Note: the PDK is modified. The flow below ran on IHP SG13G2 with a modified .lib file, in which the cells' delays, pin capacitances and power were randomly rescaled. The results are therefore not those of the original IHP SG13G2. The other PDK files (.lef, .gds, wire RC) are unchanged.

===== src/rtl/ac97_link_rx_if.sv =====
// Signal bundle for the AC97 receive link: the controller-driven serial pair
// plus every field the receiver recovers from a committed frame.
interface ac97_link_rx_if #(parameter int SAMPLE_BITS = 16);
  logic                   sync;
  logic                   sdata;
  logic [15:0]            tag;
  logic [SAMPLE_BITS-1:0] pcm_left;
  logic [SAMPLE_BITS-1:0] pcm_right;
  logic                   pcm_valid;
  logic                   cmd_read;
  logic [6:0]             cmd_addr;
  logic [15:0]            cmd_data;
  logic                   cmd_valid;
  logic                   frame_valid;
  logic [15:0]            frame_count;
  logic                   locked;
  logic                   sync_error;

  modport master (
    output sync, sdata,
    input  tag, pcm_left, pcm_right, pcm_valid, cmd_read, cmd_addr, cmd_data,
           cmd_valid, frame_valid, frame_count, locked, sync_error
  );

  modport slave (
    input  sync, sdata,
    output tag, pcm_left, pcm_right, pcm_valid, cmd_read, cmd_addr, cmd_data,
           cmd_valid, frame_valid, frame_count, locked, sync_error
  );
endinterface


===== src/rtl/ac97_link_rx.sv =====
// AC97 link receiver: aligns to sync, deserializes the tag, command slots and
// playback slots of each 256-bit frame, and publishes them one cycle after bit 255.
//
// state   | meaning
// --------+---------------------------------------------------------------
// S_HUNT  | unaligned; waiting for a sampled low-to-high transition on sync
// S_TAG   | receiving tag bits 0-15, sync must be high
// S_SLOTS | receiving slot bits 16-255, sync must be low
module ac97_link_rx #(
  parameter int SAMPLE_BITS = 16
) (
  input  logic          clk,
  input  logic          reset,
  ac97_link_rx_if.slave link
);

  localparam logic [1:0] S_HUNT  = 2'd0;
  localparam logic [1:0] S_TAG   = 2'd1;
  localparam logic [1:0] S_SLOTS = 2'd2;
  localparam int SB = SAMPLE_BITS;

  logic [1:0]    r_state;
  logic [7:0]    r_bit_cnt;
  logic          r_prev_sync;
  logic [18:0]   r_shift;
  logic          r_commit_pend;

  logic [15:0]   r_stg_tag;
  logic          r_stg_read;
  logic [6:0]    r_stg_addr;
  logic [15:0]   r_stg_data;
  logic [SB-1:0] r_stg_left;
  logic [SB-1:0] r_stg_right;

  logic [15:0]   r_tag;
  logic [SB-1:0] r_pcm_left;
  logic [SB-1:0] r_pcm_right;
  logic          r_pcm_valid;
  logic          r_cmd_read;
  logic [6:0]    r_cmd_addr;
  logic [15:0]   r_cmd_data;
  logic          r_cmd_valid;
  logic          r_frame_valid;
  logic [15:0]   r_frame_count;
  logic          r_locked;
  logic          r_sync_error;

  logic [7:0]    w_idx;
  logic [19:0]   w_word;
  logic          w_rise;
  logic          w_err;

  // r_bit_cnt holds the index of the last accepted bit; w_idx is the bit being sampled now.
  assign w_idx  = r_bit_cnt + 8'd1;
  assign w_word = {r_shift, link.sdata};
  assign w_rise = ~r_prev_sync & link.sync;
  assign w_err  = ((r_state == S_TAG) & ~link.sync) | ((r_state == S_SLOTS) & link.sync);

  // Framing and staging; staged fields are only copied to the outputs at commit.
  always_ff @(posedge clk or negedge reset) begin
    if (!reset) begin
      r_state       <= S_HUNT;
      r_bit_cnt     <= '0;
      r_prev_sync   <= 1'b0;
      r_shift       <= '0;
      r_commit_pend <= 1'b0;
      r_stg_tag     <= '0;
      r_stg_read    <= 1'b0;
      r_stg_addr    <= '0;
      r_stg_data    <= '0;
      r_stg_left    <= '0;
      r_stg_right   <= '0;
      r_sync_error  <= 1'b0;
    end else begin
      r_prev_sync   <= link.sync;
      r_sync_error  <= w_err;
      r_commit_pend <= 1'b0;
      case (r_state)
        S_HUNT: begin
          if (w_rise) begin
            r_state   <= S_TAG;
            r_bit_cnt <= 8'd0;
            r_shift   <= w_word[18:0];
          end
        end
        S_TAG: begin
          if (w_err) begin
            r_state <= S_HUNT;
          end else begin
            r_shift   <= w_word[18:0];
            r_bit_cnt <= w_idx;
            if (w_idx == 8'd15) begin
              r_stg_tag <= w_word[15:0];
              r_state   <= S_SLOTS;
            end
          end
        end
        S_SLOTS: begin
          if (w_err) begin
            r_state <= S_HUNT;
          end else begin
            r_shift   <= w_word[18:0];
            r_bit_cnt <= w_idx;
            case (w_idx)
              8'd35: begin
                r_stg_read <= w_word[19];
                r_stg_addr <= w_word[18:12];
              end
              8'd55:  r_stg_data  <= w_word[19:4];
              8'd75:  r_stg_left  <= w_word[19 -: SB];
              8'd95:  r_stg_right <= w_word[19 -: SB];
              8'd255: begin
                r_commit_pend <= 1'b1;
                r_state       <= S_TAG;
              end
              default: ;
            endcase
          end
        end
        default: r_state <= S_HUNT;
      endcase
    end
  end

  // Commit lands on the same edge that checks the next bit 0, so a gap error
  // and the commit pulse share a cycle and the error wins on locked.
  always_ff @(posedge clk or negedge reset) begin
    if (!reset) begin
      r_tag         <= '0;
      r_pcm_left    <= '0;
      r_pcm_right   <= '0;
      r_pcm_valid   <= 1'b0;
      r_cmd_read    <= 1'b0;
      r_cmd_addr    <= '0;
      r_cmd_data    <= '0;
      r_cmd_valid   <= 1'b0;
      r_frame_valid <= 1'b0;
      r_frame_count <= '0;
      r_locked      <= 1'b0;
    end else begin
      r_frame_valid <= 1'b0;
      r_cmd_valid   <= 1'b0;
      r_pcm_valid   <= 1'b0;
      if (r_commit_pend) begin
        r_tag         <= r_stg_tag;
        r_frame_valid <= 1'b1;
        r_frame_count <= r_frame_count + 16'd1;
        r_locked      <= 1'b1;
        if (r_stg_tag[15] & r_stg_tag[14]) begin
          r_cmd_read  <= r_stg_read;
          r_cmd_addr  <= r_stg_addr;
          r_cmd_valid <= 1'b1;
          if (r_stg_tag[13])
            r_cmd_data <= r_stg_data;
        end
        if (r_stg_tag[15] & (r_stg_tag[12] | r_stg_tag[11])) begin
          r_pcm_valid <= 1'b1;
          if (r_stg_tag[12])
            r_pcm_left <= r_stg_left;
          if (r_stg_tag[11])
            r_pcm_right <= r_stg_right;
        end
      end
      if (w_err)
        r_locked <= 1'b0;
    end
  end

  assign link.tag         = r_tag;
  assign link.pcm_left    = r_pcm_left;
  assign link.pcm_right   = r_pcm_right;
  assign link.pcm_valid   = r_pcm_valid;
  assign link.cmd_read    = r_cmd_read;
  assign link.cmd_addr    = r_cmd_addr;
  assign link.cmd_data    = r_cmd_data;
  assign link.cmd_valid   = r_cmd_valid;
  assign link.frame_valid = r_frame_valid;
  assign link.frame_count = r_frame_count;
  assign link.locked      = r_locked;
  assign link.sync_error  = r_sync_error;

endmodule


===== src/flat_wrapper.sv =====
// flat-port wrapper written by rule: the top's interface ports become plain ports
module ac97_link_rx_flat 
#(
  parameter int SAMPLE_BITS = 16
)
  (clk, reset, link_sync, link_sdata, link_tag, link_pcm_left, link_pcm_right, link_pcm_valid, link_cmd_read, link_cmd_addr, link_cmd_data, link_cmd_valid, link_frame_valid, link_frame_count, link_locked, link_sync_error);
  ac97_link_rx_if #(.SAMPLE_BITS(SAMPLE_BITS)) link_i ();
  input  logic clk;
  input  logic reset;
  input wire logic [$bits(link_i.sync)-1:0] link_sync;
  input wire logic [$bits(link_i.sdata)-1:0] link_sdata;
  output wire logic [$bits(link_i.tag)-1:0] link_tag;
  output wire logic [$bits(link_i.pcm_left)-1:0] link_pcm_left;
  output wire logic [$bits(link_i.pcm_right)-1:0] link_pcm_right;
  output wire logic [$bits(link_i.pcm_valid)-1:0] link_pcm_valid;
  output wire logic [$bits(link_i.cmd_read)-1:0] link_cmd_read;
  output wire logic [$bits(link_i.cmd_addr)-1:0] link_cmd_addr;
  output wire logic [$bits(link_i.cmd_data)-1:0] link_cmd_data;
  output wire logic [$bits(link_i.cmd_valid)-1:0] link_cmd_valid;
  output wire logic [$bits(link_i.frame_valid)-1:0] link_frame_valid;
  output wire logic [$bits(link_i.frame_count)-1:0] link_frame_count;
  output wire logic [$bits(link_i.locked)-1:0] link_locked;
  output wire logic [$bits(link_i.sync_error)-1:0] link_sync_error;
  assign link_i.sync = link_sync;
  assign link_i.sdata = link_sdata;
  assign link_tag = link_i.tag;
  assign link_pcm_left = link_i.pcm_left;
  assign link_pcm_right = link_i.pcm_right;
  assign link_pcm_valid = link_i.pcm_valid;
  assign link_cmd_read = link_i.cmd_read;
  assign link_cmd_addr = link_i.cmd_addr;
  assign link_cmd_data = link_i.cmd_data;
  assign link_cmd_valid = link_i.cmd_valid;
  assign link_frame_valid = link_i.frame_valid;
  assign link_frame_count = link_i.frame_count;
  assign link_locked = link_i.locked;
  assign link_sync_error = link_i.sync_error;
  ac97_link_rx #(.SAMPLE_BITS(SAMPLE_BITS)) u_core (.clk(clk), .reset(reset), .link(link_i));
endmodule

===== config.mk =====
export PLATFORM = ihp-sg13g2
export DESIGN_NAME = ac97_link_rx_flat
export DESIGN_NICKNAME = d
export VERILOG_FILES = /design/src/rtl/ac97_link_rx_if.sv /design/src/rtl/ac97_link_rx.sv /design/src/flat_wrapper.sv
export SDC_FILE = /design/constraint.sdc
export NUM_CORES = 1
export LEC_CHECK = 0
export BUFFER_PORTS_ARGS = -buffer_cell sg13g2_buf_2
export CAP_MARGIN = 30
export CELL_PAD_IN_SITES_DETAIL_PLACEMENT = 0
export CELL_PAD_IN_SITES_GLOBAL_PLACEMENT = 1
export CORE_AREA = 18 18 214 217
export DETAILED_ROUTE_END_ITERATION = 16
export DIE_AREA = 0 0 232 235
export GPL_TIMING_DRIVEN = 0
export LIB_FILES = /design/modified/sg13g2_stdcell_typ_1p20V_25C.lib
export PLACE_DENSITY = 0.73
export SYNTH_ARGS = -nofsm -noshare
export SYNTH_HDL_FRONTEND = slang
export SYNTH_SLANG_ARGS = --single-unit

===== constraint.sdc =====
create_clock -name clk -period 0.99 [get_ports clk]
set_clock_uncertainty 0.05 [all_clocks]
set_input_delay 0.2475 -clock clk [delete_from_list [all_inputs] [get_ports clk]]
set_output_delay 0.2475 -clock clk [all_outputs]
set_load 0.05 [all_outputs]

===== ihp-sg13g2_excerpts/config.mk =====
# From ihp-sg13g2/config.mk (excerpt)
# A value set with ?= is a default, which the design's own settings replace.
export DONT_USE_CELLS += \
sg13g2_lgcp_1 \
sg13g2_sighold \
sg13g2_slgcp_1 \
sg13g2_dfrbp_2
export MIN_ROUTING_LAYER    ?= Metal2
export MAX_ROUTING_LAYER    ?= Metal5

===== ihp-sg13g2_excerpts/tech.lef =====
# From ihp-sg13g2/lef/sg13g2_tech.lef (excerpt)
LAYER Metal2
  TYPE ROUTING ;
  DIRECTION VERTICAL ;
  PITCH 0.48 ;
  WIDTH 0.20 ;
END Metal2
LAYER Metal3
  TYPE ROUTING ;
  DIRECTION HORIZONTAL ;
  PITCH 0.42 ;
  WIDTH 0.20 ;
END Metal3
LAYER Metal4
  TYPE ROUTING ;
  DIRECTION VERTICAL ;
  PITCH 0.48 ;
  WIDTH 0.20 ;
END Metal4
LAYER Metal5
  TYPE ROUTING ;
  DIRECTION HORIZONTAL ;
  PITCH 0.42 ;
  WIDTH 0.20 ;
END Metal5
# From ihp-sg13g2/lef/sg13g2_stdcell.lef (excerpt)
SITE CoreSite
  CLASS CORE ;
  SIZE 0.48 BY 3.78 ;
END CoreSite

===== ihp-sg13g2_excerpts/setRC.tcl =====
# From ihp-sg13g2/setRC.tcl (excerpt)
# Resistance in kohm and capacitance in pF, per um of wire. Final timing uses extracted values instead.
set_layer_rc -layer Metal2 -resistance 2.53519E-03 -capacitance 1.69121E-04
set_layer_rc -layer Metal3 -resistance 1.54329E-03 -capacitance 1.82832E-04
set_layer_rc -layer Metal4 -resistance 6.31424E-04 -capacitance 1.66454E-04
set_layer_rc -layer Metal5 -resistance 6.84051E-04 -capacitance 8.57431E-05
set_wire_rc -signal -resistance 2.07259E-03 -capacitance 1.73072E-04
set_wire_rc -clock -resistance 2.48603E-03 -capacitance 1.44812E-04

===== ihp-sg13g2_excerpts/modified/cells.lib =====
/* modified .lib: these are not the original PDK's values */
/* Excerpt of the modified library that the flow read. Cells: for some kinds of gate, the type with
   the most instances after synthesis of the first run. Some cells of the worst setup path after
   layout of the first run are included. Some of that path's arcs have their delay table, with only
   the index points near the path's slews and loads. Of an arc's conditions, only those that set its
   delay on the path are kept. Further tables are examples, with their first few index points only.
   Everything else is left out. */
/* /design/modified/sg13g2_stdcell_typ_1p20V_25C.lib (modified) */
library (sg13g2_stdcell_typ_1p20V_25C) {
  delay_model : table_lookup;
  capacitive_load_unit (1,pf);
  leakage_power_unit : "1pW";
  time_unit : "1ns";
  voltage_unit : "1V";
  nom_voltage : 1.2;
  power_lut_template (POWER_7x7ds1) {
    variable_1 : input_transition_time;
    variable_2 : total_output_net_capacitance;
  }
  lu_table_template (TIMING_DELAY_7x7ds1) {
    variable_1 : input_net_transition;
    variable_2 : total_output_net_capacitance;
  }
  power_lut_template (passive_POWER_7x1ds1) {
    variable_1 : input_transition_time;
  }
  cell (sg13g2_a21oi_1) {
    area : 9.072;
    cell_leakage_power : 117.911;
    pin (Y) {
      direction : "output";
      function : "!((A1*A2)+B1)";
      max_capacitance : 0.3;
      timing () {
        related_pin : "A1";
        timing_sense : negative_unate;
        timing_type : combinational;
        cell_rise (TIMING_DELAY_7x7ds1) {
          index_1 ("0.0186, 0.0966, 0.174");
          index_2 ("0.001, 0.0234");
          values ( \
            "0.0318989, 0.121518", \
            "0.0494005, 0.14359", \
            "0.0589809, 0.162147" \
          );
        }
      }
    }
    pin (A1) {
      direction : "input";
      capacitance : 0.00253169;
      rise_capacitance : 0.00250817;
      fall_capacitance : 0.00255521;
    }
    pin (A2) {
      direction : "input";
      capacitance : 0.00256157;
      rise_capacitance : 0.00260049;
      fall_capacitance : 0.00252265;
    }
    pin (B1) {
      direction : "input";
      capacitance : 0.00241776;
      rise_capacitance : 0.00247699;
      fall_capacitance : 0.00235854;
    }
  }
  cell (sg13g2_and4_1) {
    area : 14.5152;
    cell_leakage_power : 192.924;
    pin (X) {
      direction : "output";
      function : "(A*B*C*D)";
      max_capacitance : 0.3;
      timing () {
        related_pin : "A";
        timing_sense : positive_unate;
        timing_type : combinational;
        cell_rise (TIMING_DELAY_7x7ds1) {
          index_1 ("0.0186, 0.0966");
          index_2 ("0.001, 0.0234, 0.039");
          values ( \
            "0.0841994, 0.145521, 0.179241", \
            "0.106456, 0.168286, 0.201946" \
          );
        }
      }
    }
    pin (A) {
      direction : "input";
      capacitance : 0.00225128;
      rise_capacitance : 0.00223858;
      fall_capacitance : 0.00226398;
    }
    pin (B) {
      direction : "input";
      capacitance : 0.002371;
      rise_capacitance : 0.00240375;
      fall_capacitance : 0.00233824;
    }
    pin (C) {
      direction : "input";
      capacitance : 0.00236663;
      rise_capacitance : 0.00240822;
      fall_capacitance : 0.00232504;
    }
    pin (D) {
      direction : "input";
      capacitance : 0.00237419;
      rise_capacitance : 0.00242475;
      fall_capacitance : 0.00232362;
    }
  }
  cell (sg13g2_buf_1) {
    area : 7.2576;
    cell_leakage_power : 165.475;
    pin (X) {
      direction : "output";
      function : "A";
      max_capacitance : 0.3;
    }
    pin (A) {
      direction : "input";
      capacitance : 0.00203705;
      rise_capacitance : 0.00206346;
      fall_capacitance : 0.00201065;
    }
  }
  cell (sg13g2_buf_8) {
    area : 23.5872;
    pin (X) {
      direction : "output";
      function : "A";
      max_capacitance : 2.4;
      timing () {
        related_pin : "A";
        timing_sense : positive_unate;
        timing_type : combinational;
        cell_rise (TIMING_DELAY_7x7ds1) {
          index_1 ("0.0186, 0.0966, 0.174, 0.3294");
          index_2 ("0.001, 0.1872");
          values ( \
            "0.0463724, 0.10683", \
            "0.0777532, 0.139187", \
            "0.0981691, 0.161232", \
            "0.127691, 0.194458" \
          );
        }
      }
    }
    pin (A) {
      direction : "input";
      capacitance : 0.0077092;
      rise_capacitance : 0.00783797;
      fall_capacitance : 0.00758045;
    }
  }
  cell (sg13g2_dfrbpq_1) {
    area : 48.9888;
    cell_leakage_power : 622.83;
    pin (Q) {
      direction : "output";
      function : "IQ";
      max_capacitance : 0.3;
      timing () {
        related_pin : "CLK";
        timing_sense : non_unate;
        timing_type : rising_edge;
        cell_rise (TIMING_DELAY_7x7ds1) {
          index_1 ("0.0186, 0.0966");
          index_2 ("0.001, 0.0234");
          values ( \
            "0.0953503, 0.135149", \
            "0.118269, 0.158418" \
          );
        }
      }
    }
    pin (CLK) {
      direction : "input";
      capacitance : 0.00326822;
      rise_capacitance : 0.00350383;
      fall_capacitance : 0.00299334;
      internal_power () {
        rise_power (passive_POWER_7x1ds1) {
          index_1 ("0.0186, 0.0966");
          values ( \
            "0.00916884, 0.00884821" \
          );
        }
      }
    }
    pin (D) {
      direction : "input";
      capacitance : 0.00167515;
      rise_capacitance : 0.00166325;
      fall_capacitance : 0.00168707;
    }
    pin (RESET_B) {
      direction : "input";
      capacitance : 0.00600226;
      rise_capacitance : 0.00601398;
      fall_capacitance : 0.00599249;
    }
    ff (IQ,IQN) {
      clear : "RESET_B'";
      clocked_on : "CLK";
      next_state : "D";
    }
  }
  cell (sg13g2_inv_1) {
    area : 5.4432;
    cell_leakage_power : 48.5125;
    pin (Y) {
      direction : "output";
      function : "!(A)";
      max_capacitance : 0.3;
      timing () {
        related_pin : "A";
        timing_sense : negative_unate;
        timing_type : combinational;
        cell_rise (TIMING_DELAY_7x7ds1) {
          index_1 ("0.0186, 0.0966, 0.174");
          index_2 ("0.001, 0.0234, 0.039");
          values ( \
            "0.0141896, 0.0585789, 0.0884145", \
            "0.027485, 0.0878915, 0.118916", \
            "0.0341269, 0.111111, 0.145754" \
          );
        }
      }
    }
    pin (A) {
      direction : "input";
      capacitance : 0.00237998;
      rise_capacitance : 0.00242294;
      fall_capacitance : 0.00233704;
    }
  }
  cell (sg13g2_mux2_1) {
    area : 18.144;
    cell_leakage_power : 374.435;
    pin (X) {
      direction : "output";
      function : "(!S*A0)+(S*A1)";
      max_capacitance : 0.3;
      timing () {
        related_pin : "S";
        timing_sense : negative_unate;
        timing_type : combinational;
        when : "(A0 * !A1)";
        cell_fall (TIMING_DELAY_7x7ds1) {
          index_1 ("0.0186, 0.0966");
          index_2 ("0.001, 0.0234");
          values ( \
            "0.0873224, 0.128951", \
            "0.108355, 0.149938" \
          );
        }
      }
      internal_power () {
        related_pin : "S";
        rise_power (POWER_7x7ds1) {
          index_1 ("0.0186, 0.0966");
          index_2 ("0.001, 0.0234, 0.039");
          values ( \
            "0.0056276, 0.00586357, 0.00588062", \
            "0.00557097, 0.00579497, 0.00583118" \
          );
        }
      }
    }
    pin (A0) {
      direction : "input";
      capacitance : 0.00328105;
      rise_capacitance : 0.00333115;
      fall_capacitance : 0.00323093;
    }
    pin (A1) {
      direction : "input";
      capacitance : 0.00340384;
      rise_capacitance : 0.00345374;
      fall_capacitance : 0.00335394;
    }
    pin (S) {
      direction : "input";
      capacitance : 0.00595937;
      rise_capacitance : 0.00601398;
      fall_capacitance : 0.00590476;
    }
  }
  cell (sg13g2_nand2_1) {
    area : 7.2576;
    cell_leakage_power : 79.6207;
    pin (Y) {
      direction : "output";
      function : "!(A*B)";
      max_capacitance : 0.3;
    }
    pin (A) {
      direction : "input";
      capacitance : 0.00282821;
      rise_capacitance : 0.00286909;
      fall_capacitance : 0.00278734;
    }
    pin (B) {
      direction : "input";
      capacitance : 0.00291856;
      rise_capacitance : 0.00303411;
      fall_capacitance : 0.002803;
    }
  }
  cell (sg13g2_nand2_2) {
    area : 10.8864;
    pin (Y) {
      direction : "output";
      function : "!(A*B)";
      max_capacitance : 0.6;
      timing () {
        related_pin : "B";
        timing_sense : negative_unate;
        timing_type : combinational;
        cell_fall (TIMING_DELAY_7x7ds1) {
          index_1 ("0.0186, 0.0966");
          index_2 ("0.001, 0.0468, 0.078");
          values ( \
            "0.0264964, 0.105216, 0.157745", \
            "0.0453108, 0.134421, 0.187515" \
          );
        }
      }
    }
    pin (A) {
      direction : "input";
      capacitance : 0.00547979;
      rise_capacitance : 0.00557054;
      fall_capacitance : 0.00538905;
    }
    pin (B) {
      direction : "input";
      capacitance : 0.00559887;
      rise_capacitance : 0.00583326;
      fall_capacitance : 0.00536447;
    }
  }
  cell (sg13g2_nor2_1) {
    area : 7.2576;
    cell_leakage_power : 73.8019;
    pin (Y) {
      direction : "output";
      function : "!(A+B)";
      max_capacitance : 0.3;
    }
    pin (A) {
      direction : "input";
      capacitance : 0.00334475;
      rise_capacitance : 0.0033134;
      fall_capacitance : 0.0033761;
    }
    pin (B) {
      direction : "input";
      capacitance : 0.00321097;
      rise_capacitance : 0.00329205;
      fall_capacitance : 0.00312987;
    }
  }
  cell (sg13g2_nor4_2) {
    area : 21.7728;
    pin (Y) {
      direction : "output";
      function : "!(A+B+C+D)";
      max_capacitance : 0.6;
      timing () {
        related_pin : "B";
        timing_sense : negative_unate;
        timing_type : combinational;
        cell_rise (TIMING_DELAY_7x7ds1) {
          index_1 ("0.0186, 0.0966, 0.174");
          index_2 ("0.001, 0.0468");
          values ( \
            "0.0872496, 0.312591", \
            "0.108053, 0.334485", \
            "0.121593, 0.351896" \
          );
        }
      }
    }
    pin (A) {
      direction : "input";
      capacitance : 0.00633477;
      rise_capacitance : 0.00626159;
      fall_capacitance : 0.00640794;
    }
    pin (B) {
      direction : "input";
      capacitance : 0.00628888;
      rise_capacitance : 0.00626979;
      fall_capacitance : 0.00630795;
    }
    pin (C) {
      direction : "input";
      capacitance : 0.00623927;
      rise_capacitance : 0.00627017;
      fall_capacitance : 0.00620837;
    }
    pin (D) {
      direction : "input";
      capacitance : 0.00608737;
      rise_capacitance : 0.00629055;
      fall_capacitance : 0.00588419;
    }
  }
  cell (sg13g2_o21ai_1) {
    area : 9.072;
    cell_leakage_power : 126.64;
    pin (Y) {
      direction : "output";
      function : "!((A1+A2)*B1)";
      max_capacitance : 0.3;
      timing () {
        related_pin : "A1";
        timing_sense : negative_unate;
        timing_type : combinational;
        cell_rise (TIMING_DELAY_7x7ds1) {
          index_1 ("0.0186, 0.0966, 0.174");
          index_2 ("0.001, 0.0234, 0.039");
          values ( \
            "0.0347576, 0.116286, 0.172112", \
            "0.0495811, 0.133137, 0.189109", \
            "0.0592197, 0.147558, 0.203735" \
          );
        }
      }
    }
    pin (A1) {
      direction : "input";
      capacitance : 0.00340527;
      rise_capacitance : 0.00349882;
      fall_capacitance : 0.00331171;
    }
    pin (A2) {
      direction : "input";
      capacitance : 0.00337401;
      rise_capacitance : 0.00356282;
      fall_capacitance : 0.0031852;
    }
    pin (B1) {
      direction : "input";
      capacitance : 0.00324173;
      rise_capacitance : 0.00333262;
      fall_capacitance : 0.00315084;
    }
  }
  cell (sg13g2_or3_1) {
    area : 12.7008;
    cell_leakage_power : 87.7846;
    pin (X) {
      direction : "output";
      function : "(A+B+C)";
      max_capacitance : 0.3;
      timing () {
        related_pin : "A";
        timing_sense : positive_unate;
        timing_type : combinational;
        cell_rise (TIMING_DELAY_7x7ds1) {
          index_1 ("0.0186, 0.0966, 0.174");
          index_2 ("0.001, 0.0234, 0.039");
          values ( \
            "0.0367971, 0.0753523, 0.100267", \
            "0.0601019, 0.0988819, 0.123774", \
            "0.0759462, 0.115349, 0.140219" \
          );
        }
      }
    }
    pin (A) {
      direction : "input";
      capacitance : 0.00262017;
      rise_capacitance : 0.00263086;
      fall_capacitance : 0.0026095;
    }
    pin (B) {
      direction : "input";
      capacitance : 0.00255291;
      rise_capacitance : 0.00259002;
      fall_capacitance : 0.00251579;
    }
    pin (C) {
      direction : "input";
      capacitance : 0.00242711;
      rise_capacitance : 0.00252438;
      fall_capacitance : 0.00232985;
    }
  }
  cell (sg13g2_xnor2_1) {
    area : 14.5152;
    cell_leakage_power : 282.412;
    pin (Y) {
      direction : "output";
      function : "!(A^B)";
      max_capacitance : 0.3;
      timing () {
        related_pin : "A";
        timing_sense : non_unate;
        timing_type : combinational;
        cell_rise (TIMING_DELAY_7x7ds1) {
          index_1 ("0.0186, 0.0966, 0.174");
          index_2 ("0.001, 0.0234, 0.039");
          values ( \
            "0.0435169, 0.149132, 0.221078", \
            "0.0655502, 0.174866, 0.247103", \
            "0.0792378, 0.197094, 0.269954" \
          );
        }
      }
      internal_power () {
        related_pin : "B";
        rise_power (POWER_7x7ds1) {
          index_1 ("0.0186, 0.0966, 0.174");
          index_2 ("0.001, 0.0234, 0.039");
          values ( \
            "0.00445461, 0.0044361, 0.00433503", \
            "0.00426578, 0.00435407, 0.00433261", \
            "0.00426891, 0.00436187, 0.00433108" \
          );
        }
      }
    }
    pin (A) {
      direction : "input";
      capacitance : 0.00674615;
      rise_capacitance : 0.00678598;
      fall_capacitance : 0.00670632;
    }
    pin (B) {
      direction : "input";
      capacitance : 0.00610597;
      rise_capacitance : 0.00613153;
      fall_capacitance : 0.00608041;
    }
  }
}

Results with the modified .lib:
# --- After elaboration in Yosys (flattened, before gate mapping) ---
# Index checks and enable logic that the tools add are counted.
word_totals:
  reg_bits: 196
  in_bits: 4
  output_inout_bits: 93
classes:
  addsub: 2
  eq_ne: 12
  muxes: 22
  n_bitwise: 10
  n_reduce_logical: 15
op_table:
  columns: ["op", "n"]
  rows:
  - ["19-bit 2-to-1 mux", 2]
  - ["19-bit case mux with 2 select lines", 1]
  - ["3-bit AND reduction", 10]
  - ["16-bit by 1-bit adder with 16-bit output (second input constant)", 1]
  - ["8-bit by 6-bit == test with 1-bit output (second input constant)", 2]
  - ["8-bit by 7-bit == test with 1-bit output (second input constant)", 2]
  - ["8-bit 2-to-1 mux", 2]
  - ["8-bit case mux with 2 select lines", 1]
  - ["1-bit 2-to-1 mux", 10]
  - ["2-bit 2-to-1 mux", 5]
  - ["8-bit by 1-bit adder with 8-bit output (second input constant)", 1]
  - ["8-bit by 4-bit == test with 1-bit output (second input constant)", 1]
  - ["8-bit == test (second input constant)", 1]
  - ["3-bit by 2-bit inequality test with 1-bit output (second input constant)", 2]
  - ["2-bit case mux with 3 select lines", 1]
  - ["1-bit bitwise AND", 5]
  - ["2-bit nonzero test", 2]
  - ["1-bit inverter", 3]
  - ["2-bit by 1-bit == test with 1-bit output (second input constant)", 1]
  - ["2-bit == test (second input constant)", 1]
  - ["2-bit zero test", 1]
  - ["2-bit by 1-bit inequality test with 1-bit output (second input constant)", 1]
  - ["2-bit inequality test (second input constant)", 1]
  - ["1-bit OR", 2]
  - ["2 further kinds", 2]

# --- Depth between registers and ports, before layout ---
# Gate-level depths: netlist of the first run.
logic_depth:
  word_depth: 5
  depth_mapped: 8
  depth_no_buf: 4

# --- Worst setup path after synthesis of the first run ---
# OpenSTA, ideal clock, no wires.
synth_path:
  path_kind: "input to register"
  from: "in link_sync"
  to: "reg u_core.r_stg_left[10]"
  setup_time_ns: 0.070
  arrival_ns: 0.845
  required_time_ns: 0.870
  path_slack_ns: 0.025
  cell_stages: 7
  path_buffers: 3
  cell_sequence: "buf_8 -> nand2b_2 -> nor4_2 -> nand4_1 -> buf_4 -> buf_16 -> mux2_1"
synth_via:
  elab_chain_len: 5
  word_cells_on_any_way: 6
  classes_between: "5 x bitwise; 1 x reduce/logical"
synth_lines:
  columns: ["item", "line_no", "text"]
  rows:
  - ["start, declared", "flat_wrapper.sv:10", "input wire logic [$bits(link_i.sync)-1:0] link_sync;"]
  - ["1-bit inverter", "ac97_link_rx.sv:57", "assign w_err = ((r_state == S_TAG) & ~link.sync) | ((r_state == S_SLOTS) & link.sync);"]
  - ["1-bit bitwise AND", "ac97_link_rx.sv:57", null]
  - ["1-bit OR (*)", "ac97_link_rx.sv:57", null]
  - ["1-bit inverter (no line) (*)", null, null]
  - ["3-bit AND reduction (no line) (*)", null, null]
  - ["end signal, assigned", "ac97_link_rx.sv:110", "8'd75: r_stg_left <= w_word[19 -: SB];"]
  - ["end, declared", "ac97_link_rx.sv:32", "logic [SB-1:0] r_stg_left;"]
# Mark *: on every way between the ends. The rest lies on a longest branch, timed or not.
# A chain may end at the register's enable or synchronous reset.

# --- Worst setup path after layout of the first run ---
layout_path:
  from: "reg u_core.r_state[1]"
  to: "reg u_core.r_stg_data[13]"
layout_via:
  elab_chain_len: 5
  word_cells_on_any_way: 7
  classes_between: "2 x eq/ne; 4 x bitwise; 1 x reduce/logical"
layout_lines:
  columns: ["item", "line_no", "text"]
  rows:
  - ["start, declared", "ac97_link_rx.sv:22", "logic [1:0] r_state;"]
  - ["start signal, assigned", "ac97_link_rx.sv:62", "r_state <= S_HUNT;"]
  - ["start signal, assigned", "ac97_link_rx.sv:81", "r_state <= S_TAG;"]
  - ["start signal, assigned", "ac97_link_rx.sv:88", "r_state <= S_HUNT;"]
  - ["2-bit by 1-bit == test with 1-bit output or 2-bit == test (tied branches)", "ac97_link_rx.sv:57, ac97_link_rx.sv:78", null]
  - ["1-bit bitwise AND", "ac97_link_rx.sv:57", null]
  - ["1-bit OR", "ac97_link_rx.sv:57", null]
  - ["1-bit inverter (no line)", null, null]
  - ["3-bit AND reduction (no line) (*)", null, null]
  - ["end signal, assigned", "ac97_link_rx.sv:109", "8'd55: r_stg_data <= w_word[19:4];"]
  - ["end, declared", "ac97_link_rx.sv:31", "logic [15:0] r_stg_data;"]
# Marked as above.

# --- The excerpt's cells in the synthesized netlist of the first run ---
synth_cells_by_type:
  columns: ["cell", "n", "total_area_um2"]
  rows:
  - ["dfrbpq_1", 196, 9601.8]
  - ["mux2_1", 164, 2975.6]
  - ["buf_1", 22, 159.7]
  - ["nand2_1", 14, 101.6]
  - ["xnor2_1", 13, 188.7]
  - ["inv_1", 9, 49.0]
  - ["o21ai_1", 8, 72.6]
  - ["nor2_1", 8, 58.1]
  - ["buf_8", 6, 141.5]
  - ["a21oi_1", 6, 54.4]
  - ["and4_1", 3, 43.5]
  - ["nor4_2", 2, 43.5]
  - ["or3_1", 2, 25.4]
  - ["nand2_2", 1, 10.9]
  - ["types not in the excerpt (19)", 73, 858.2]
  - ["all cells", 527, 14384.5]

# --- Slew, load and delay along the final worst setup path of the first run ---
# Extracted parasitics: loads include the wires, and delays are computed at the effective capacitance, not at the whole load.
layout_launch:
  path_kind: "register to register"
  launch_clk_at_ns: 0.2903
layout_path_arcs:
  columns: ["cell", "pins", "edges", "input_wire_delay_ns", "in_slew_ns", "load_pF", "arc_delay_ns"]
  rows:
  - ["dfrbpq_1", "CLK->Q", "rise->rise", 0.0000, 0.0256, 0.0112, 0.1155]
  - ["buf_8", "A->X", "rise->rise", 0.0002, 0.0334, 0.0332, 0.0627]
  - ["nor2b_2", "B_N->Y", "rise->rise", 0.0005, 0.0246, 0.0162, 0.1035]
  - ["nand2_2", "B->Y", "rise->fall", 0.0003, 0.0671, 0.0223, 0.0775]
  - ["nor4_2", "B->Y", "fall->rise", 0.0004, 0.0624, 0.0104, 0.1451]
  - ["buf_8", "A->X", "rise->rise", 0.0001, 0.1205, 0.0282, 0.0930]
  - ["buf_8", "A->X", "rise->rise", 0.0008, 0.0261, 0.0259, 0.0574]
  - ["buf_8", "A->X", "rise->rise", 0.0001, 0.0216, 0.0637, 0.0675]
  - ["mux2_1", "S->X", "rise->fall", 0.0012, 0.0360, 0.0057, 0.1007]
layout_path_end:
  arrival_ns: 1.1167
  required_time_ns: 1.1634
  path_slack_ns: 0.0466

Results with the modified .lib:
==> impl_metrics.ini, run 1 <==
[flow_run]
maxCapViolCount = 0

[global_routing]
grt_pass1_wl_mm = 39.3
grt_start_max_net_pins = 17
grt_pass1_vias = 5241
antenna_found_initial = 0
grt.overflow.total = 0
grtUsageTotal_pct = 6.36

[final_layout]
utilization_pct = 45.5
fin_nets = 736
n_antenna_cell = 0
syn_to_final_growth_pct = 21.4
drive_above_1_share_pct = 27.1

[status]
violations = fanout limit
status = finished, violations left

[hold_path]
hold_depth = 2
hp-class = in -> reg

[power]
leakagePower_uw = 1.66
vdd_drop_max_v = 0.0194
p_per_area_mw_per_mm2 = 971

[worst_setup_path]
slowest_delay_ps = 150
reg2regPathDepth = 8
r2r_slack_ps = 50
slowest_stage = nor4_2
cp.buffers_inverters = 4
cp_max_fo = 8
critPathCaptureType = register
crit_type = reg -> reg
worst_ep_arrival_time_ps = 1120
crit_top_cell = buf_8
critPathLaunchType = register
required_ps = 1160
cp_cell_sequence = buf_8 -> nor2b_2 -> nand2_2 -> nor4_2 -> buf_8 -> buf_8 -> buf_8 -> mux2_1
crit_family = simple AND/OR/NAND/NOR gates
path_depth = 8

[timing]
fin_crit_ps = 943
hold_violations = 0
worstMarginPinSlew_ps = 298
drv_fanout = 1
slew_headroom_pct = 88.1
finalCritPeriodShare_pct = 95.3
slew_viol_final = 0
setup-violations-final = 0
fmax_mhz = 1060
setup_tns_ps = 0
rsz0062_at_grt = false

[floorplan]
ioPinCount = 97
design.die.area_sq_mm = 0.0545
coreArea_sq_mm = 0.0384
rows = 52
taps = 0
die_h_um = 235
dieWidth_um = 232
initial_utilization_pct = 37.5

[placement]
place.gp.congestion = 0.523
dp_hpwl_mm = 19.0
place.port_buffers = 96

[yosys]
synth.top_cell.area_share_pct = 66.8
netlist_area_sq_mm = 0.0144
ys.flop_type = dfrbpq_1
ys_top_cells_by_area = dfrbpq_1 67%, mux2_1 21%, xnor2_1 1.3%
syn_inst = 527
syn_avg_cell_area_sq_um = 27.3
yosysUniqueCellTypes = 33
syn-num-nets = 531
yosys_warnings = 1
synth-seq-cells = 196
yosysTopAreaCell = dfrbpq_1
synth_seq_area_share_pct = 66.8

[clocking]
clockRootBuffer = buf_8
clock_latency_ps = 290
cts.clk_slew.worst_paths_ps = 30
cts_inserted_buffers = 49
clockBufferDepth = 3
cts.sinks = 196
cts_max_level = 5
tritoncts = done

[routing]
ant_nets = 0
wirelength_mm = 25.6
vias_per_cell = 6.22
num_vias = 4568
first_iter_violations = 146
dr.pass1.iters = 4
drcViolationCount = 0
wl_per_cell_um = 34.8
registers in the layout, summed over array words and instances (netlist names), 7 cells and up:
name and flops:
u_core.link.pcm_left 16, u_core.r_stg_data 16, u_core.link.tag 16, u_core.link.pcm_right 16, u_core.link.cmd_data 16, u_core.link.cmd_addr 7
u_core.r_shift 19, u_core.link.frame_count 16, u_core.r_stg_left 16, u_core.r_stg_right 16, u_core.r_stg_addr 7, u_core.r_stg_tag 16
u_core.r_bit_cnt 8
power by group:
group          switching, uW  total (uW)  internal, uW
sequential              89.9        9410          9320
clock                   2420        6560          4140
combinational            718         980           262
total                   3230       17000         13700
cell type report:
class,count,area [sq um]
clock buffer,53,1560
timing repair buffer,154,1440
inverter,9,52.6
multi-input combinational,275,4170
sequential,196,9600
buffer,47,631
fill,2112,20900
cell families (layout without fill, tap and decap cells):
| family | count (synthesis) | after routing | synth area share, % |
|---|---|---|---|
| flops | 196 | 196 | 66.8 |
| mux | 164 | 164 | 20.7 |
| simple gates | 77 | 77 | 5.31 |
| buf+inv | 56 | 263 | 4.40 |
| compound gates | 18 | 18 | 1.24 |
| xor+xnor | 16 | 16 | 1.61 |
worst register-to-register path: stages, from the launching register on:
cell and delay, ps:
dfrbpq_1 120, buf_8 60, nor2b_2 100, nand2_2 80, nor4_2 150, buf_8 90, buf_8 60, buf_8 70
mux2_1 100
Yosys cell counts (6+ instances only):
master      n
dfrbpq_1  196
buf_8       6
o21ai_1     8
nand3_1    10
inv_1       9
buf_2      10
nand2_1    14
a21oi_1     6
buf_4       7
nor3_1      6
nor2_1      8
buf_1      22
xnor2_1    13
nand2b_1    6
mux2_1    164
nand4_1    10
metal layers:
layer   GRT usage [%]  up-vias  wire length (um)
Metal1              -     2409                 -
Metal5              0        -                 0
Metal3           10.5       20             11600
Metal2           15.5     2139             13800
Metal4              0        0               105
metrics by stage:
stage	std cells	area, sq um	total power, uW	hold slack (ps)	worst slack [ps]
after detailed placement	673	15600	10500	96.0	-351
after CTS	730	17300	17100	34.5	0.108
after global routing	734	17500	17500	24.9	1.13
after floorplan	527	14400	9980	75.1	25.1
final	734	17500	17000	52.1	46.6
after global placement	623	15300	10400	98.8	-1520
worst paths after layout:
path                                                 to                  from
max in group asynchronous       u_core.link.cmd_data[8]                 reset
worst max register to register    u_core.r_stg_data[13]     u_core.r_state[1]
worst min register to register  u_core.link.frame_valid  u_core.r_commit_pend
worst max-delay path              u_core.r_stg_data[13]     u_core.r_state[1]
worst min-delay path                  u_core.r_shift[0]            link_sdata
min in group asynchronous           u_core.r_stg_tag[4]                 reset
cell usage in the layout (no fill, tap or decap), types with 6 or more instances in the layout:
master / instances
nand2b_1: 6
buf_16: 19
nand3_1: 10
dfrbpq_1: 195
mux2_1: 164
buf_1: 66
nor3_1: 6
buf_4: 10
xnor2_1: 13
o21ai_1: 8
a21oi_1: 6
nand2_1: 13
nor2_1: 8
buf_2: 110
inv_1: 7
buf_8: 48
nand4_1: 10
repair_timing:
item,CTS,global route
hold buffers,1,0
gates resized for setup,21,17
setup buffers,3,4
endpoints found under the hold margin,1,0
setup endpoints to repair,50,81
pin swaps,4,4
Note: power is estimated with default switching activity, not from simulation.
==> run 2, diff against run 1 <==
- CTS_BUF_LIST: default -> sg13g2_buf_4
- MAX_ROUTING_LAYER: default -> Metal4
Results with the modified .lib:
==> run 2 against run 1 <==
Compared with the run above: routed wire length down 0.65%; clock power down 46%; the flow still finishes with violations (fanout limit); highest routed layer unchanged; final cell count decreased by 0.27%; die area did not move; core utilization fell by 2.1 points; worst setup slack worse by 33 ps; sequential share of layout area increased by 2.7 points.
==> impl_metrics.ini, run 2 (same netlist as run 1, synthesis figures left out) <==
[timing]
slew_viol_final = 0
drv_fanout = 1
worstMarginPinSlew_ps = 306
rsz0062_at_grt = true
holdWs_ps = 90.1
setup-violations-final = 0
setup_tns_ps = 0
fmax_mhz = 1020
setup_slack_ps = 13.7
hold_violations = 0
slew_headroom_pct = 87.8
finalCritPeriodShare_pct = 98.6
fin_crit_ps = 976

[worst_setup_path]
cp_max_fo = 8
cp_cell_sequence = buf_4 -> nand2b_2 -> nor4_2 -> nand4_1 -> buf_4 -> buf_16 -> buf_4 -> mux2_1
reg2regPathDepth = 8
required_ps = 1180
crit_top_cell = buf_4
r2r_slack_ps = 10
reg2reg_to = u_core.r_stg_left[13]
critPathLaunchType = register
crit_type = reg -> reg
critPathCaptureType = register
worst_ep_arrival_time_ps = 1170
rr_startpoint = u_core.r_bit_cnt[0]
slowest_stage = buf_4
slowest_delay_ps = 120

[floorplan]
die_h_um = 235
taps = 0
coreArea_sq_mm = 0.0384
ioPinCount = 97
initial_utilization_pct = 37.5
dieWidth_um = 232
rows = 52
design.die.area_sq_mm = 0.0545

[global_routing]
grt_pass1_vias = 5262
antenna_found_initial = 0
grt_pass1_wl_mm = 39.2
grt.overflow.total = 0
grt_start_max_net_pins = 17
grtUsageTotal_pct = 8.78

[flow_run]
maxCapViolCount = 0

[clocking]
cts_inserted_buffers = 49
cts.sinks = 196
cts.clk_slew.worst_paths_ps = 40
clockBufferDepth = 3
clockRootBuffer = buf_4
clock_latency_ps = 320
tritoncts = done
cts_max_level = 5

[routing]
ant_nets = 0
num_vias = 4600
dr.pass1.iters = 4
first_iter_violations = 190
drcViolationCount = 0
wl_per_cell_um = 34.7
wirelength_mm = 25.4
vias_per_cell = 6.28

[final_layout]
syn_to_final_growth_pct = 15.6
fin_nets = 734
top_register = u_core.r_shift
drive_above_1_share_pct = 26.8
design_area_sq_mm = 0.0166
layout_common_cells = 195 x dfrbpq_1, 164 x mux2_1, 109 x buf_2
final_common_cell = dfrbpq_1
n_antenna_cell = 0
largest_register_ffs = 19

[hold_path]
hold_depth = 0
hold_path_end = u_core.link.frame_valid
min-delay-start = u_core.r_commit_pend
hp-class = reg -> reg

[status]
violations = fanout limit
status = finished, violations left

[power]
leakagePower_uw = 1.67
vdd_drop_max_v = 0.0135
p_per_area_mw_per_mm2 = 837

[placement]
place.port_buffers = 96
dp_hpwl_mm = 19.0
preCtsSetupSlack_ps = -351
dpl_cell_area_sq_mm = 0.0156
place.gp.congestion = 0.654
## run 2: what timing repair did
item | in CTS | in global routing
setup buffers | 2 | 2
hold endpoints to repair | 1 | 2
hold buffers | 1 | 1
pin swaps | 3 | 4
endpoints found under the setup margin | 52 | 75
resized for setup | 21 | 12
## run 2: final cells by class
type	count	area [sq um]
Timing Repair Buffer	152	1420
Multi-Input combinational cell	275	4170
Buffer	47	622
Sequential cell	196	9600
Inverter	9	49.0
Clock buffer	53	769
Fill cell	2173	21800
## run 2: metal layers
layer	up-vias	part of all wire (%)	track usage, %	routed length (um)
Metal1	2394	-	-	-
Metal2	2177	53	15.3	13500
Metal3	29	46	10.5	11700
Metal4	0	0.60	0	153
Metal5	-	0	-	0
## run 2: critical path: cells and delay by family (launching register included)
family / cells / cell delay (ps)
flip-flops: 1 / 110
AND/OR/NAND/NOR: 3 / 310
multiplexers: 1 / 90
buffers and inverters: 4 / 350
## run 2: where the power goes
group	internal (uW)	switching [uW]
Combinational	258	713
Sequential	9290	88.0
Clock	1650	1920
## run 2: worst max path at each step
stage,from,endpoint,slack (ps)
floorplan,link_sync,u_core.r_stg_left[10],30
global placement,reset,u_core.link.frame_count[11],-1520
detailed placement,link_sync,u_core.r_stg_right[3],-350
CTS,u_core.r_bit_cnt[0],u_core.r_stg_left[13],7
global route,u_core.r_bit_cnt[0],u_core.r_stg_left[13],-30
finish,u_core.r_bit_cnt[0],u_core.r_stg_left[13],10
## run 2: metrics by stage
step	util (%)	power, uW	cells
2_1_floorplan	-	9980	527
3_3_place_gp	39.7	10400	623
3_5_place_dp	40.7	10500	673
4_1_cts	43.0	14000	729
5_1_grt	43.3	14500	732
6_report	43.3	13900	732
==> run 3, diff against run 2 <==
- CTS_CLUSTER_SIZE: default -> 7
- PLACE_DENSITY: 0.73 -> 0.71
- clock period: 0.99 -> 1 ns (I/O delays scaled with it)
Results with the modified .lib:
==> run 3 against run 2 <==
Compared with the run above: sequential power decreased by 1%; clock-buffer cell count unchanged; critical endpoint is now u_core.r_stg_right[15]; largest cell class unchanged; the run still ends with fanout limit unresolved; critical path type unchanged; critical path depth unchanged; design area about the same.
==> impl_metrics.ini, run 3 (same netlist as run 1, synthesis figures left out) <==
[worst_setup_path]
critPathLaunchType = register
critPathCaptureType = register
slowest_stage = nor4_2
crit_type = reg -> reg
crit_top_cell = buf_8
required_ps = 1190
cp_cell_sequence = buf_8 -> nand2b_2 -> nor4_2 -> nand4_1 -> buf_8 -> buf_16 -> buf_8 -> mux2_1
slowest_delay_ps = 150
cp_max_fo = 8
worst_ep_arrival_time_ps = 1170

[clocking]
clock_latency_ps = 310
clockRootBuffer = buf_4
tritoncts = done
cts.sinks = 196
clockBufferDepth = 3
cts.clk_slew.worst_paths_ps = 40
cts_max_level = 5
cts_inserted_buffers = 49

[routing]
vias_per_cell = 6.18
dr.pass1.iters = 4
num_vias = 4536
first_iter_violations = 232
highest_layer = Metal4
metal3WireLength_mm = 11.4
drcViolationCount = 0
ant_nets = 0
wl_per_cell_um = 34.3
dr_wl_metal4_um = 98
wirelength_metal2_mm = 13.6
wirelength_mm = 25.2

[status]
violations = fanout limit
status = finished, violations left

[power]
leakagePower_uw = 1.67
vdd_drop_max_v = 0.00778
p_per_area_mw_per_mm2 = 830
total_power_uw = 13800

[timing]
slew_headroom_pct = 89.1
finalCritPeriodShare_pct = 97.8
worstMarginPinSlew_ps = 273
fmax_mhz = 1020
setup_tns_ps = 0
fin_crit_ps = 978
drv_fanout = 1
setup-violations-final = 0
holdWs_ps = 87.3
setup_slack_ps = 22.1
hold_violations = 0
slew_viol_final = 0

[floorplan]
dieWidth_um = 232
rows = 52
coreArea_sq_mm = 0.0384
ioPinCount = 97
design.die.area_sq_mm = 0.0545
die_h_um = 235
taps = 0
initial_utilization_pct = 37.5

[placement]
preCtsSetupSlack_ps = -340
place.gp.congestion = 0.624
placed_cells = 672
dp_hpwl_mm = 18.5
place.port_buffers = 96

[final_layout]
final_common_cell = dfrbpq_1
largest_register_ffs = 19
layout_common_cells = 196 x dfrbpq_1, 164 x mux2_1, 110 x buf_2
final.fill_count = 2192
fin_nets = 736
top_register = u_core.r_shift
fin_cells = 734
drive_above_1_share_pct = 26.4
n_antenna_cell = 0
syn_to_final_growth_pct = 15.7

[global_routing]
grt.overflow.total = 0
grt_pass1_wl_mm = 38.5
antenna_found_initial = 0
grt_start_max_net_pins = 17
grt_pass1_vias = 5114
grtUsageTotal_pct = 8.67

[flow_run]
maxCapViolCount = 0

[hold_path]
hp-class = reg -> reg
-- run 3: final cells by class --
type	instances	area (sq um)	share of cell area, %
flip-flops and latches	196	9600	57.7
multi-input cells	275	4150	25.0
repair buffers	154	1440	8.66
clock buffers	53	769	4.62
plain buffers	47	626	3.76
inverters	9	49.0	0.294
-- run 3: repair_timing --
action / CTS / global route
hold buffers: 1 / 1
resized for setup: 20 / 13
setup buffers: 4 / 3
setup endpoints to repair: 50 / 82
pin swaps: 3 / 5
hold endpoints to repair: 1 / 2
cloned: 0 / 0
-- run 3: path summary, 6_finish.rpt --
kind | cells past startpoint | start | slack (ps) | end
worst min register to register | 0 | u_core.r_commit_pend | 90 | u_core.link.frame_valid
worst max-delay path | 8 | u_core.r_state[1] | 20 | u_core.r_stg_right[15]
max in group asynchronous | 5 | reset | 270 | u_core.link.cmd_data[7]
min in group asynchronous | 3 | reset | 300 | u_core.r_stg_data[4]
worst min-delay path | 0 | u_core.r_commit_pend | 90 | u_core.link.frame_valid
worst max register to register | 8 | u_core.r_state[1] | 20 | u_core.r_stg_right[15]
-- run 3: critical path, delay by kind of cell, from the launching register on --
family | cells | cell delay [ps]
muxes | 1 | 80
DFF | 1 | 130
and+or+nand+nor | 3 | 350
buffers and inverters | 4 | 290
-- run 3: routing by layer --
layer	track usage [%]	vias to the layer above
Metal1	-	2402
Metal2	15.5	2114
Metal3	10.0	20
Metal4	0	0
Metal5	-	-
-- run 3: stage by stage --
stage / instance area (sq um) / utilization (%)
2_1_floorplan: 14400 / -
3_3_place_gp: 15300 / 39.7
3_5_place_dp: 15600 / 40.7
4_1_cts: 16500 / 43.0
5_1_grt: 16600 / 43.3
6_report: 16600 / 43.3
-- run 3: report_power, final --
group,internal [uW],total [uW],switching [uW]
logic,262,955,693
registers,9190,9270,79.7
clock network,1630,3580,1950
total,11100,13800,2720
